===== config.mk =====
export PLATFORM = asap7
export DESIGN_NAME = key_multi
export DESIGN_NICKNAME = d
export VERILOG_FILES = /design/src/rtl/key_multi.sv
export SDC_FILE = /design/constraint.sdc
export NUM_CORES = 1
export LEC_CHECK = 0
export BUFFER_PORTS_ARGS = -buffer_cell BUFx2_ASAP7_75t_R
export CORE_MARGIN = 1.2
export CORE_UTILIZATION = 55
export CORNER = WC
export CTS_CLUSTER_SIZE = 10
export DETAILED_ROUTE_END_ITERATION = 7
export GPL_TIMING_DRIVEN = 0
export PLACE_DENSITY = 0.82
export SLEW_MARGIN = 0
export SYNTH_ARGS = -nofsm -noshare
export SYNTH_HDL_FRONTEND = slang
export SYNTH_SLANG_ARGS = --single-unit

===== constraint.sdc =====
# times in ps, capacitances in fF
create_clock -name clk_i -period 1322 [get_ports clk_i]
set_input_delay 264.4 -clock clk_i [delete_from_list [all_inputs] [get_ports clk_i]]
set_output_delay 264.4 -clock clk_i [all_outputs]
set_load 5 [all_outputs]

===== src/rtl/key_multi.sv =====
// key_multi: multi-channel key debouncer with press/release/long-press/auto-repeat pulses
//   clk_i         system clock, rising edge
//   rst_n_i       asynchronous active-low reset
//   key_i         raw keys, active-low (0 = pressed)
//   key_state_o   debounced level per channel (1 = pressed)
//   key_press_o   one-cycle pulse on confirmed press
//   key_release_o one-cycle pulse on confirmed release
//   key_long_o    one-cycle pulse when the hold reaches LONG_MS
//   key_repeat_o  one-cycle pulse every REPEAT_MS after the long pulse while held
module key_multi #(
  parameter int CLK_FREQ    = 100000000,
  parameter int KEY_NUM     = 4,
  parameter int DEBOUNCE_MS = 10,
  parameter int LONG_MS     = 1000,
  parameter int REPEAT_MS   = 200
) (
  input  logic               clk_i,
  input  logic               rst_n_i,
  input  logic [KEY_NUM-1:0] key_i,
  output logic [KEY_NUM-1:0] key_state_o,
  output logic [KEY_NUM-1:0] key_press_o,
  output logic [KEY_NUM-1:0] key_release_o,
  output logic [KEY_NUM-1:0] key_long_o,
  output logic [KEY_NUM-1:0] key_repeat_o
);
  localparam int TICK_MAX     = CLK_FREQ / 1000 * DEBOUNCE_MS - 1;
  localparam int TW           = TICK_MAX > 0 ? $clog2(TICK_MAX + 1) : 1;
  localparam int LONG_TICKS   = LONG_MS / DEBOUNCE_MS;
  localparam int REPEAT_TICKS = REPEAT_MS / DEBOUNCE_MS;
  localparam int HW           = $clog2(LONG_TICKS + 1) + 1;
  localparam logic [TW-1:0] TICK_LAST = TW'(TICK_MAX);
  localparam logic [HW-1:0] LONG_C    = HW'(LONG_TICKS);
  localparam logic [HW-1:0] LONG_LAST = HW'(LONG_TICKS - 1);
  localparam logic [HW-1:0] REP_LAST  = HW'(REPEAT_TICKS - 1);

  typedef enum logic [1:0] {IDLE, PRESS_CHK, HELD, REL_CHK} state_t;

  logic [TW-1:0]      tick_cnt;
  logic               tick;
  logic [KEY_NUM-1:0] sync_a, sync_b;

  assign tick = tick_cnt == TICK_LAST;

  // synchronisers reset to "released" so no phantom press follows reset
  always_ff @(posedge clk_i or negedge rst_n_i)
    if (!rst_n_i) begin
      tick_cnt <= '0;
      sync_a   <= '1;
      sync_b   <= '1;
    end else begin
      tick_cnt <= tick ? '0 : tick_cnt + TW'(1);
      sync_a   <= key_i;
      sync_b   <= sync_a;
    end

  for (genvar k = 0; k < KEY_NUM; k++) begin : g_ch
    state_t        st, st_n;
    logic [HW-1:0] hold, hold_n, rep, rep_n;
    logic          low, press_n, rel_n, long_n, rpt_n;
    logic          press_q, rel_q, long_q, rpt_q;

    assign low = ~sync_b[k];

    always_ff @(posedge clk_i or negedge rst_n_i)
      if (!rst_n_i) begin
        st      <= IDLE;
        hold    <= '0;
        rep     <= '0;
        press_q <= 1'b0;
        rel_q   <= 1'b0;
        long_q  <= 1'b0;
        rpt_q   <= 1'b0;
      end else begin
        st      <= st_n;
        hold    <= hold_n;
        rep     <= rep_n;
        press_q <= press_n;
        rel_q   <= rel_n;
        long_q  <= long_n;
        rpt_q   <= rpt_n;
      end

    always_comb begin
      st_n    = st;
      hold_n  = hold;
      rep_n   = rep;
      press_n = 1'b0;
      rel_n   = 1'b0;
      long_n  = 1'b0;
      rpt_n   = 1'b0;
      if (tick) begin
        case (st)
          IDLE: st_n = low ? PRESS_CHK : IDLE;
          PRESS_CHK: begin
            st_n    = low ? HELD : IDLE;
            press_n = low;
            hold_n  = '0;
            rep_n   = '0;
          end
          default: begin
            if (st == REL_CHK && !low) begin
              st_n   = IDLE;
              rel_n  = 1'b1;
              hold_n = '0;
              rep_n  = '0;
            end else begin
              st_n = low ? HELD : REL_CHK;
              // once the hold counter has saturated, the repeat counter takes over
              if (hold == LONG_C) begin
                rpt_n = rep == REP_LAST;
                rep_n = rpt_n ? '0 : rep + HW'(1);
              end else begin
                long_n = hold == LONG_LAST;
                hold_n = hold + HW'(1);
              end
            end
          end
        endcase
      end
    end

    assign key_state_o[k]   = st == HELD || st == REL_CHK;
    assign key_press_o[k]   = press_q;
    assign key_release_o[k] = rel_q;
    assign key_long_o[k]    = long_q;
    assign key_repeat_o[k]  = rpt_q;
  end
endmodule


## Yosys cells after proc, flatten, opt, wreduce, memory -nomap -nowiden

Cells that the tools add are included.

- $add $sub $neg: 9
- Equality and inequality tests: 29
- Multiplexer cells: 101
- Bitwise operators: 8
- Reduce and logical (&&, ||, !) cells: 28

Operators with widths:

| operator | number |
|---|---|
| 8-bit two-way mux | 20 |
| 8-bit case mux with 2 select lines | 8 |
| 8-bit by 1-bit adder with 8-bit output (second input constant) | 8 |
| 8-bit by 7-bit equality test with 1-bit output (second input constant) | 8 |
| 1-bit two-way mux | 60 |
| 8-bit by 5-bit equality test with 1-bit output (second input constant) | 4 |
| 3-bit AND reduction | 8 |
| 20-bit by 1-bit adder with 20-bit output (second input constant) | 1 |
| 20-bit equality test (second input constant) | 1 |
| 20-bit two-way mux | 1 |
| 2-bit equality test (second input constant) | 8 |
| 2-bit two-way mux | 8 |
| 2-bit case mux with 2 select lines | 4 |
| 3-bit by 2-bit != test with 1-bit output (second input constant) | 4 |
| 3-bit nonzero test | 4 |
| 2-bit by 1-bit equality test with 1-bit output (second input constant) | 4 |
| 2-bit zero test | 4 |
| 1-bit inverter | 8 |
| 2-bit OR reduction | 4 |
| 1-bit logical AND | 4 |
| 1-bit logical OR | 4 |

- Flip-flop bits (word level): 116
- Bits of input ports: 6
- Output and inout port bits: 20
- Word-level logic and storage cells: 206

## Longest topological paths before layout

Gate-level depths: netlist (run 1).

- Depth after elaboration: 5
- Gate-level depth with buffers: 7
- Mapped depth without buffers: 5

## Worst setup path after synthesis (run 1)

Ideal clock, no wire load.

- Kind: reg2reg
- From: register tick_cnt[0]
- To: register g_ch[1].rep[1]
- Setup time: 39.8 ps
- Data arrival time: 483.2 ps
- Data required time: 1282.2 ps
- Path slack: 799.0 ps
- Stages on the path, launching flop included: 8
- Buffers on the path: 2
- Clock period less this slack: 523.0 ps
- Cells stage by stage: DFFASRHQNx1 > OR5x2 > OR2x6 > BUFx12f > OR4x2 > BUFx6f > OR5x1 > OAI21x1

- Longest elaborated chain between the ends: 2

Ends and longest elaborated chain:

| item | RTL line | RTL |
|---|---|---|
| from (decl) | 38 | `logic [TW-1:0] tick_cnt;` |
| from (signal assigned) | 51 | `tick_cnt <= tick ? '0 : tick_cnt + TW'(1);` |
| 20-bit equality test | 42 | `assign tick = tick_cnt == TICK_LAST;` |
| 3-bit AND reduction (no source line) | n/a |  |
| to (signal assigned) | 76 | `rep <= rep_n;` |
| to (decl) | 58 | `logic [HW-1:0] hold, hold_n, rep, rep_n;` |

No other way between the ends.
A chain may end at the register's enable or synchronous reset.

## Worst setup path after layout (run 1)

- From: register g_ch[0].st[1]
- To: output port key_state_o[0]

- Longest elaborated chain between the ends: 2
- Elaborated cells between the ends (all ways): 3
- Those cells by class: 2 x eq/ne; 1 x reduce/logical

Ends and longest elaborated chain:

| item | RTL line | RTL |
|---|---|---|
| from (decl) | 57 | `state_t st, st_n;` |
| from (signal assigned) | 74 | `st <= st_n;` |
| 2-bit equality test | 122 | `assign key_state_o[k] = st == HELD \|\| st == REL_CHK;` |
| 1-bit logical OR (*) | 122 |  |
| to (decl) | 20 | `output logic [KEY_NUM-1:0] key_state_o,` |

Mark *: on every way between the ends. The rest lies on a longest branch, timed or not.

==> flow_summary.ini, run 1 <==
[run_status]
status = finished, final reports clean

[floorplan]
floorplan.initialDensity_pct = 57.1
rows = 49
die-area_um2 = 258
boundaryPins = 26
placeable_area_um2 = 179
die_y_um = 16.0
die_w_um = 16.0

[drt]
avgViaCountPerCell = 7.32
postRouteWirelength_um = 1810
detailroute.via_count = 7310
drc_errors = 0
post_route_antenna_net_violation_count = 0
drt_first_pass_iters = 4
routed_wire_length_per_instance_um = 1.82
count_of_routing_violations_after_the_opening_detailed_route_iteration = 210

[worst_setup_path]
path_cells = INVx1 -> BUFx2 -> BUFx2
cp_max_fo = 6
crit_path_max_incr_delay_ps = 125
timing.critical_path.required_ps = 1058
start_kind = register
cp.arrival_ps = 387
worst_setup_path_end_kind = primary output
path_delay_family = buffers and inverters
critical_path_class = register to primary output
critical_path.slowest_cell = DFFASRHQNx1
critical_path_buf_inv_count = 3
critical-path-top-cell-by-count = BUFx2

[logic_synthesis]
synth-seq-area-share_pct = 42.9
syn_avg_cell_area_um2 = 0.141
synth_seq_cells = 116
ys_types = 40
synth_largest_area_cell = DFFASRHQNx1
yosys_warnings = 1
syn_inst = 727
synth_top_area_share_pct = 42.9
synthesis.area_um2 = 102
yosys-top-cells-area = DFFASRHQNx1 43%, AO21x1 5.8%, OA31x2 4.9%

[cts]
path_clk_slew_ps = 21
cts_tree = done
cts-buffers-inserted = 17
clock_tree.root_cell = BUFx4
holdBufCountCts = 0
worstSkewPairLatency_ps = 123
post_cts_resize_count = 0
post_cts.repair.setup_buffers = 0
clock_path_buffers = 2
htree_depth = 4
cts_num_sinks = 116

[power]
switching_share_pct = 26.7
sequentialPowerShare_pct = 32.0
report.power.total_w = 0.000146
total_leakage_power_nw = 1390
power_report.internal_total_w = 0.000106
p_per_area_mw_per_mm2 = 1240
clockPowerShare_pct = 64.1
total_switching_power_w = 0.0000390
power_frac_comb_pct = 3.9
power.ir.vdd_worst_mv = 0.738

[placed_design]
total_cell_area_at_the_placement_stage_um2 = 113
io_buffer_count = 25
hpwl_um = 1290
gpl.final_weighted_congestion = 0.564

[global_routing]
grt_busiest_layer = M2
grt_max_degree = 45
global_route.usage.m3_pct = 17.8
grt_overflow_total = 0
grtUsagem4_pct = 2.47
grtUsagem2_pct = 20.5
track_usage_pct = 8.73
grt_first_pass_wirelength_um = 3030
via_count_of_the_first_global_routing_pass = 6475

[worst_hold_path]
holdCritPathClass = register to register

[layout]
antennaDiodeCount = 0
finish.net_count = 894
leading_cell_types_in_the_layout_fill_and_taps_excluded = 116 x DFFASRHQNx1, 116 x TIEHIx1, 107 x INVx1
final_cell_area_um2 = 118
layout-area-overhead-vs-synth_pct = 15.5
drive_above_1_share_pct = 27.2
num-fill-cells = 958

[timing]
fmax_ghz = 1.54
unrepaired_setup_endpoints_after_global_routing = false
hold_viol_final = 0
hold-worst-slack_ps = 62.3
timing.slew.headroom_pct = 58.0
finClkSkew_ps = 7.95
fin_crit_ps = 651
finalSetupViolations = 0
final_max_slew_viol_count = 0
timing.setup.tns_ps = 0
post_route_clock_period_utilization_pct = 49.2
max_slew.worst_pin.slew_ps = 134

[run]
drv.max_cap_violation_count = 0
==> power groups by stage <==
stage | sequential [W] | clock, W | combinational (W)
2_1_floorplan | 0.0000478 | 0 | 0.00000308
3_3_place_gp | 0.0000478 | 0 | 0.00000492
3_5_place_dp | 0.0000478 | 0 | 0.00000558
4_1_cts | 0.0000468 | 0.0000945 | 0.00000558
5_1_grt | 0.0000467 | 0.0000976 | 0.00000607
6_report | 0.0000468 | 0.0000937 | 0.00000565
==> registers in the layout, indices dropped and copies added, names as in the netlist <==
signal        cells
g_ch.rel_q        4
g_ch.rep         32
sync_a            4
g_ch.press_q      4
g_ch.st           8
tick_cnt         20
g_ch.rpt_q        4
sync_b            4
g_ch.long_q       4
g_ch.hold        32
==> logic make-up after synthesis <==
family / share of synthesized area (%)
AO/OA/AOI/OAI: 21.1
XOR/XNOR: 2.50
buffers and inverters: 8.23
flip-flops: 42.9
other: 0.0427
AND/OR/NAND/NOR: 25.2
==> cell usage after synthesis (all sizes together) <==
master,instances
OAI21,23
OR4,22
NAND3,2
XOR2,10
AO211,1
OA31,23
BUF,44
DFFASRHQN,116
INV,107
AO21,68
AND5,13
OA211,11
OA21,24
NOR2,35
AND3,38
NAND2,27
AOI21,5
OAI22,5
AO22,4
OR2,15
AO221,5
AOI211,7
OA22,1
OR3,27
AND4,25
AND2,37
OR5,18
TIEHI,1
NOR3,7
XNOR2,6
==> final cells by class <==
type	count	area, um2	share of cell area, %
clock inverters	9	0.758	0.641
flip-flops and latches	116	44.0	37.2
well taps	98	2.86	2.42
tie cells	116	5.07	4.29
repair buffers	27	2.62	2.22
plain buffers	44	3.75	3.17
clock buffers	23	4.56	3.86
inverters	107	4.68	3.96
multi-input cells	459	50.0	42.3
==> path summary, 6_finish.rpt <==
check                                   start         endpoint  slack (ps)  depth (start not counted)
worst max-delay path            g_ch[0].st[1]   key_state_o[0]         671                          3
worst min-delay path                sync_a[0]        sync_b[0]          62                          1
worst max register to register   tick_cnt[16]   g_ch[2].rep[1]         761                          6
worst min register to register      sync_a[0]        sync_b[0]          62                          1
max in group asynchronous             rst_n_i        sync_b[2]        1018                          2
min in group asynchronous             rst_n_i  g_ch[1].hold[1]         156                          1
==> worst reg2reg max path, delay by kind of cell, from the launching register on <==
| family | cells | stage delay [ps] |
|---|---|---|
| AND/OR/NAND/NOR | 4 | 332 |
| flip-flops | 1 | 120 |
| buffers and inverters | 1 | 58 |
| AO/OA/AOI/OAI | 1 | 15 |
==> layer usage <==
layer / routed length (um) / share of wire (%)
M7: 0 / 0
M6: 0 / 0
M5: 25 / 1.4
M4: 167 / 9.2
M3: 942 / 52
M2: 678 / 37
==> stage by stage <==
| step | setup slack, ps | cells | util, % |
|---|---|---|---|
| floorplan | 799 | 842 | - |
| global placement | 575 | 965 | 62.5 |
| detailed placement | 768 | 967 | 63.0 |
| CTS | 668 | 999 | 66.0 |
| global route | 651 | 999 | 66.0 |
| finish | 671 | 999 | 66.0 |
No activity file was read; power rests on OpenSTA's default activity.
==> run 2, diff against run 1 <==
- PLACE_DENSITY: 0.82 -> 0.85
- clock period: 1322 -> 530 ps (I/O delays scaled with it)
==> flow_summary.ini, run 2 (synthesized netlist as in run 1, its figures left out) <==
[run_status]
status = finished, final reports clean

[layout]
largest_registers = g_ch.hold (32), g_ch.rep (32), tick_cnt (20)
post-route-util_pct = 66.4
final_cells = 1011
drive_above_1_share_pct = 28.1
finish.net_count = 906
layout-area-overhead-vs-synth_pct = 16.2
multiInputGateArea_um2 = 50.0
seqCellArea_um2 = 44.0
num-fill-cells = 887
leading_cell_types_in_the_layout_fill_and_taps_excluded = 116 x DFFASRHQNx1, 116 x TIEHIx1, 107 x INVx1
antennaDiodeCount = 0

[power]
p_per_area_mw_per_mm2 = 2960
total_switching_power_w = 0.0000890
clockPowerShare_pct = 63.2
total_leakage_power_nw = 1400
sequentialPowerShare_pct = 33.0
power.ir.vdd_worst_mv = 2.10
power_report.internal_total_w = 0.000262
switching_share_pct = 25.3
power_frac_comb_pct = 3.8

[timing]
unrepaired_setup_endpoints_after_global_routing = false
max_slew.worst_pin.slew_ps = 130
post_route_clock_period_utilization_pct = 98.7
final.setup.worst_slack_ps = 7.13
finalSetupViolations = 0
fmax_ghz = 1.91
hold_viol_final = 0
timing.slew.headroom_pct = 59.5
final_max_slew_viol_count = 0
fin_crit_ps = 523
finClkSkew_ps = 7.34

[placed_design]
io_buffer_count = 25
placed_cells = 968
gpl.final_weighted_congestion = 0.582
hpwl_um = 1290
post-place-ws_ps = -23.6

[worst_setup_path]
worst_setup_path_end_kind = register
timing.critical_path.required_ps = 615
cp.arrival_ps = 608
worstReg2RegEnd = g_ch[1].rep[1]
start_kind = register
critical_path_class = register to register
rr_startpoint = tick_cnt[2]
reg2reg_slack_ps = 7
worst-r2r-cell-count = 7
cp_max_fo = 10

[global_routing]
grt_overflow_total = 0
via_count_of_the_first_global_routing_pass = 6562
track_usage_pct = 8.70
grt_first_pass_wirelength_um = 3030
grt_max_degree = 34

[run]
drv.max_cap_violation_count = 0

[drt]
count_of_routing_violations_after_the_opening_detailed_route_iteration = 224
detailroute.via_count = 7427
postRouteWirelength_um = 1840
avgViaCountPerCell = 7.35
drc_errors = 0
post_route_antenna_net_violation_count = 0
routed_wire_length_per_instance_um = 1.82
drt_first_pass_iters = 4

[floorplan]
rows = 49
die_w_um = 16.0
die_y_um = 16.0
die-area_um2 = 258
floorplan.initialDensity_pct = 57.1
boundaryPins = 26
placeable_area_um2 = 179

[cts]
htree_depth = 4
cts_tree = done
clock_path_buffers = 2
clock_tree.root_cell = BUFx4
cts_num_sinks = 116
path_clk_slew_ps = 20
worstSkewPairLatency_ps = 123
cts-buffers-inserted = 17

[worst_hold_path]
holdCritPathClass = primary input to register
hold_depth = 2
hold_start = key_i[0]
min_delay_worst_endpoint = sync_a[0]
-- run 2: cell count changes in the layout (fill, tap and decap cells not counted), sizes merged --
cell	before	now
INV	116	109
BUF	94	113
-- run 2: power groups by stage --
stage               sequential (W)  combinational [W]  clock, W
floorplan                 0.000119         0.00000620         0
global placement          0.000119          0.0000107         0
detailed placement        0.000119          0.0000126         0
CTS                       0.000116          0.0000132  0.000225
global route              0.000116          0.0000144  0.000232
finish                    0.000116          0.0000133  0.000223
-- run 2: what timing repair did --
| action | CTS | global route |
|---|---|---|
| endpoints found under the hold margin | 26 | 0 |
| hold buffers | 5 | 0 |
| pin swaps | 0 | 2 |
| setup buffers | 5 | 1 |
| resized for setup | 1 | 2 |
| setup endpoints to repair | 31 | 13 |
-- run 2: worst max path at each step --
stage          slack [ps]  depth (start not counted)               to   startpoint
2_1_floorplan           7                          7   g_ch[1].rep[1]  tick_cnt[0]
3_3_place_gp          -54                          1        sync_b[3]      rst_n_i
3_5_place_dp          -24                          7  g_ch[1].hold[1]  tick_cnt[0]
4_1_cts                 1                          7  g_ch[1].hold[1]  tick_cnt[0]
5_1_grt               0.3                          7   g_ch[3].rep[5]  tick_cnt[0]
6_report                7                          7   g_ch[1].rep[1]  tick_cnt[2]
-- run 2: area by class of cell --
cell class	count	share of cell area (%)
multi-input cells	459	42.0
flip-flops and latches	116	36.9
tie cells	116	4.26
clock buffers	30	4.10
inverters	107	3.93
plain buffers	44	3.21
repair buffers	39	3.05
well taps	98	2.40
clock inverters	2	0.122
-- run 2: layer usage --
metal  wire length (um)  GRT usage [%]
M7                    0              0
M3                  955           17.7
M4                  171           2.21
M6                    0              0
M2                  686           20.4
M5                   26           2.05
-- run 2: per-stage QoR --
| step | TNS (ps) | power, W | hold slack (ps) | instance area [um2] |
|---|---|---|---|---|
| finish | 0 | 0.000352 | 9.98 | 119 |
| CTS | 0 | 0.000354 | 6.54 | 119 |
| floorplan | 0 | 0.000125 | 63.2 | 107 |
| global placement | -586 | 0.000130 | 67.4 | 112 |
| detailed placement | -275 | 0.000132 | 68.2 | 113 |
| global route | 0 | 0.000363 | 2.56 | 119 |
-- run 2: worst max-delay path: stages, from the launching register on --
cell and delay, ps:
DFFASRHQNx1 93, OR5x2 102, OR2x6 51, BUFx12f 31, OR4x2 69, BUFx6f 40
OR5x1 81, OAI21x1 15
==> run 3, diff against run 2 <==
==> constraint.sdc (replaced) <==
# times in ps, capacitances in fF
create_clock -name clk_i -period 530 [get_ports clk_i]
set_input_delay 26.5 -clock clk_i [delete_from_list [all_inputs] [get_ports clk_i]]
set_output_delay 26.5 -clock clk_i [all_outputs]
set_load 5 [all_outputs]
==> flow_summary.ini, run 3 (synthesized netlist as in run 1, its figures left out) <==
[run_status]
status = finished, final reports clean

[drt]
avgViaCountPerCell = 7.34
drt-m2-wl_um = 672
postRouteWirelength_um = 1850
detailroute.via_count = 7524
m4_wirelength_um = 186
drt_first_pass_iters = 4
drc_errors = 0
count_of_routing_violations_after_the_opening_detailed_route_iteration = 252
wl_m3_um = 959
post_route_antenna_net_violation_count = 0
routed_wire_length_per_instance_um = 1.80

[timing]
fin_crit_ps = 523
post_route_clock_period_utilization_pct = 98.6
unrepaired_setup_endpoints_after_global_routing = false
max_slew.worst_pin.slew_ps = 206
hold-worst-slack_ps = 8.23
final_max_slew_viol_count = 0
fmax_ghz = 1.91
finalSetupViolations = 0
timing.slew.headroom_pct = 35.7
hold_viol_final = 0
final.setup.worst_slack_ps = 7.25
finClkSkew_ps = 7.15
timing.setup.tns_ps = 0

[worst_hold_path]
holdCritPathClass = primary input to register
min_delay_worst_endpoint = sync_a[3]
hold_start = key_i[3]
hold_depth = 5

[cts]
cts_tree = done
worstSkewPairLatency_ps = 123
clock_tree.root_cell = BUFx4
cts_num_sinks = 116
cts-buffers-inserted = 17
htree_depth = 4
path_clk_slew_ps = 21
clock_path_buffers = 2

[placed_design]
hpwl_um = 1290
gpl.final_weighted_congestion = 0.582
post-place-ws_ps = -23.6
io_buffer_count = 25
total_cell_area_at_the_placement_stage_um2 = 113

[layout]
layout-area-overhead-vs-synth_pct = 17.2
num-fill-cells = 884
leading_cell_types_in_the_layout_fill_and_taps_excluded = 116 x DFFASRHQNx1, 116 x TIEHIx1, 107 x INVx1
largest_registers = g_ch.hold (32), g_ch.rep (32), tick_cnt (20)
antennaDiodeCount = 0
multiInputGateArea_um2 = 50.0
final_cell_area_um2 = 120
drive_above_1_share_pct = 29.2
seqCellArea_um2 = 44.0
finish.net_count = 920

[floorplan]
placeable_area_um2 = 179
boundaryPins = 26
die_y_um = 16.0
rows = 49
die-area_um2 = 258
floorplan.initialDensity_pct = 57.1
die_w_um = 16.0

[worst_setup_path]
critical-path-top-cell-by-count = OR4x2
rr_startpoint = tick_cnt[16]
cp_max_fo = 10
cp.arrival_ps = 607
start_kind = register
timing.critical_path.required_ps = 614
reg2reg_slack_ps = 7
worst-r2r-cell-count = 6
worst_setup_path_end_kind = register
path_cells = OR3x1 -> OR4x2 -> OR4x2 -> BUFx3 -> OR5x1 -> OAI21x1
critical_path_class = register to register
critical_path.slowest_cell = DFFASRHQNx1
worstReg2RegEnd = g_ch[2].rep[1]
crit_path_max_incr_delay_ps = 97

[global_routing]
via_count_of_the_first_global_routing_pass = 6591
global_route.usage.m3_pct = 17.8
grt_overflow_total = 0
track_usage_pct = 8.72
grtUsagem4_pct = 2.24
grtUsagem2_pct = 20.4
grt_max_degree = 34
grt_busiest_layer = M2
grt_first_pass_wirelength_um = 3040

[power]
total_leakage_power_nw = 1410
report.power.total_w = 0.000354
p_per_area_mw_per_mm2 = 2940
power.ir.vdd_worst_mv = 2.24

[run]
drv.max_cap_violation_count = 0
run 3: repair_timing:
action                                 4_1_cts  5_1_grt
hold buffers                                19        0
endpoints found under the hold margin      120        0
resized for setup                            1        2
setup buffers                                5        1
setup endpoints to repair                   31       13
gates cloned                                 0        0
pin swaps                                    0        2
run 3: worst max path at each step:
stage / from / end / slack (ps) / cells past startpoint
floorplan: tick_cnt[0] / g_ch[1].rep[1] / 7 / 7
global placement: tick_cnt[16] / g_ch[2].rep[1] / -19 / 6
detailed placement: tick_cnt[0] / g_ch[1].hold[1] / -24 / 7
CTS: tick_cnt[0] / g_ch[1].hold[1] / 1 / 7
global route: tick_cnt[0] / g_ch[3].rep[5] / 0.3 / 7
finish: tick_cnt[16] / g_ch[2].rep[1] / 7 / 6
run 3: power breakdown:
group / total, W / switching (W) / internal, W
Combinational: 0.0000147 / 0.00000958 / 0.00000401
Clock: 0.000223 / 0.0000789 / 0.000144
Sequential: 0.000116 / 0.000000777 / 0.000115
Total: 0.000354 / 0.0000893 / 0.000263
run 3: worst max-delay path: cells and delay by family, from the launching register on:
family | cells | cell delay (ps)
AND/OR/NAND/NOR | 4 | 319
AO/OA/AOI/OAI | 1 | 17
flip-flops | 1 | 97
buffers and inverters | 1 | 48
run 3: final cells by class:
cell class              instances  area share [%]
flip-flops and latches        116            36.6
multi-input cells             459            41.6
tie cells                     116            4.23
clock buffers                  30            4.07
plain buffers                  44            3.18
repair buffers                 53            3.87
clock inverters                 2           0.121
inverters                     107            3.90
well taps                      98            2.38
run 3: through the flow:
step / std cells / utilization [%]
floorplan: 842 / -
global placement: 965 / 62.5
detailed placement: 968 / 63.1
CTS: 1024 / 66.9
global route: 1025 / 67.0
finish: 1025 / 67.0
run 3: routing by layer:
layer | up-vias | share of wire [%]
M1 | 2798 | -
M6 | 0 | 0
M2 | 4190 | 36
M5 | 0 | 1.6
M7 | - | 0
M4 | 40 | 10
M3 | 496 | 52
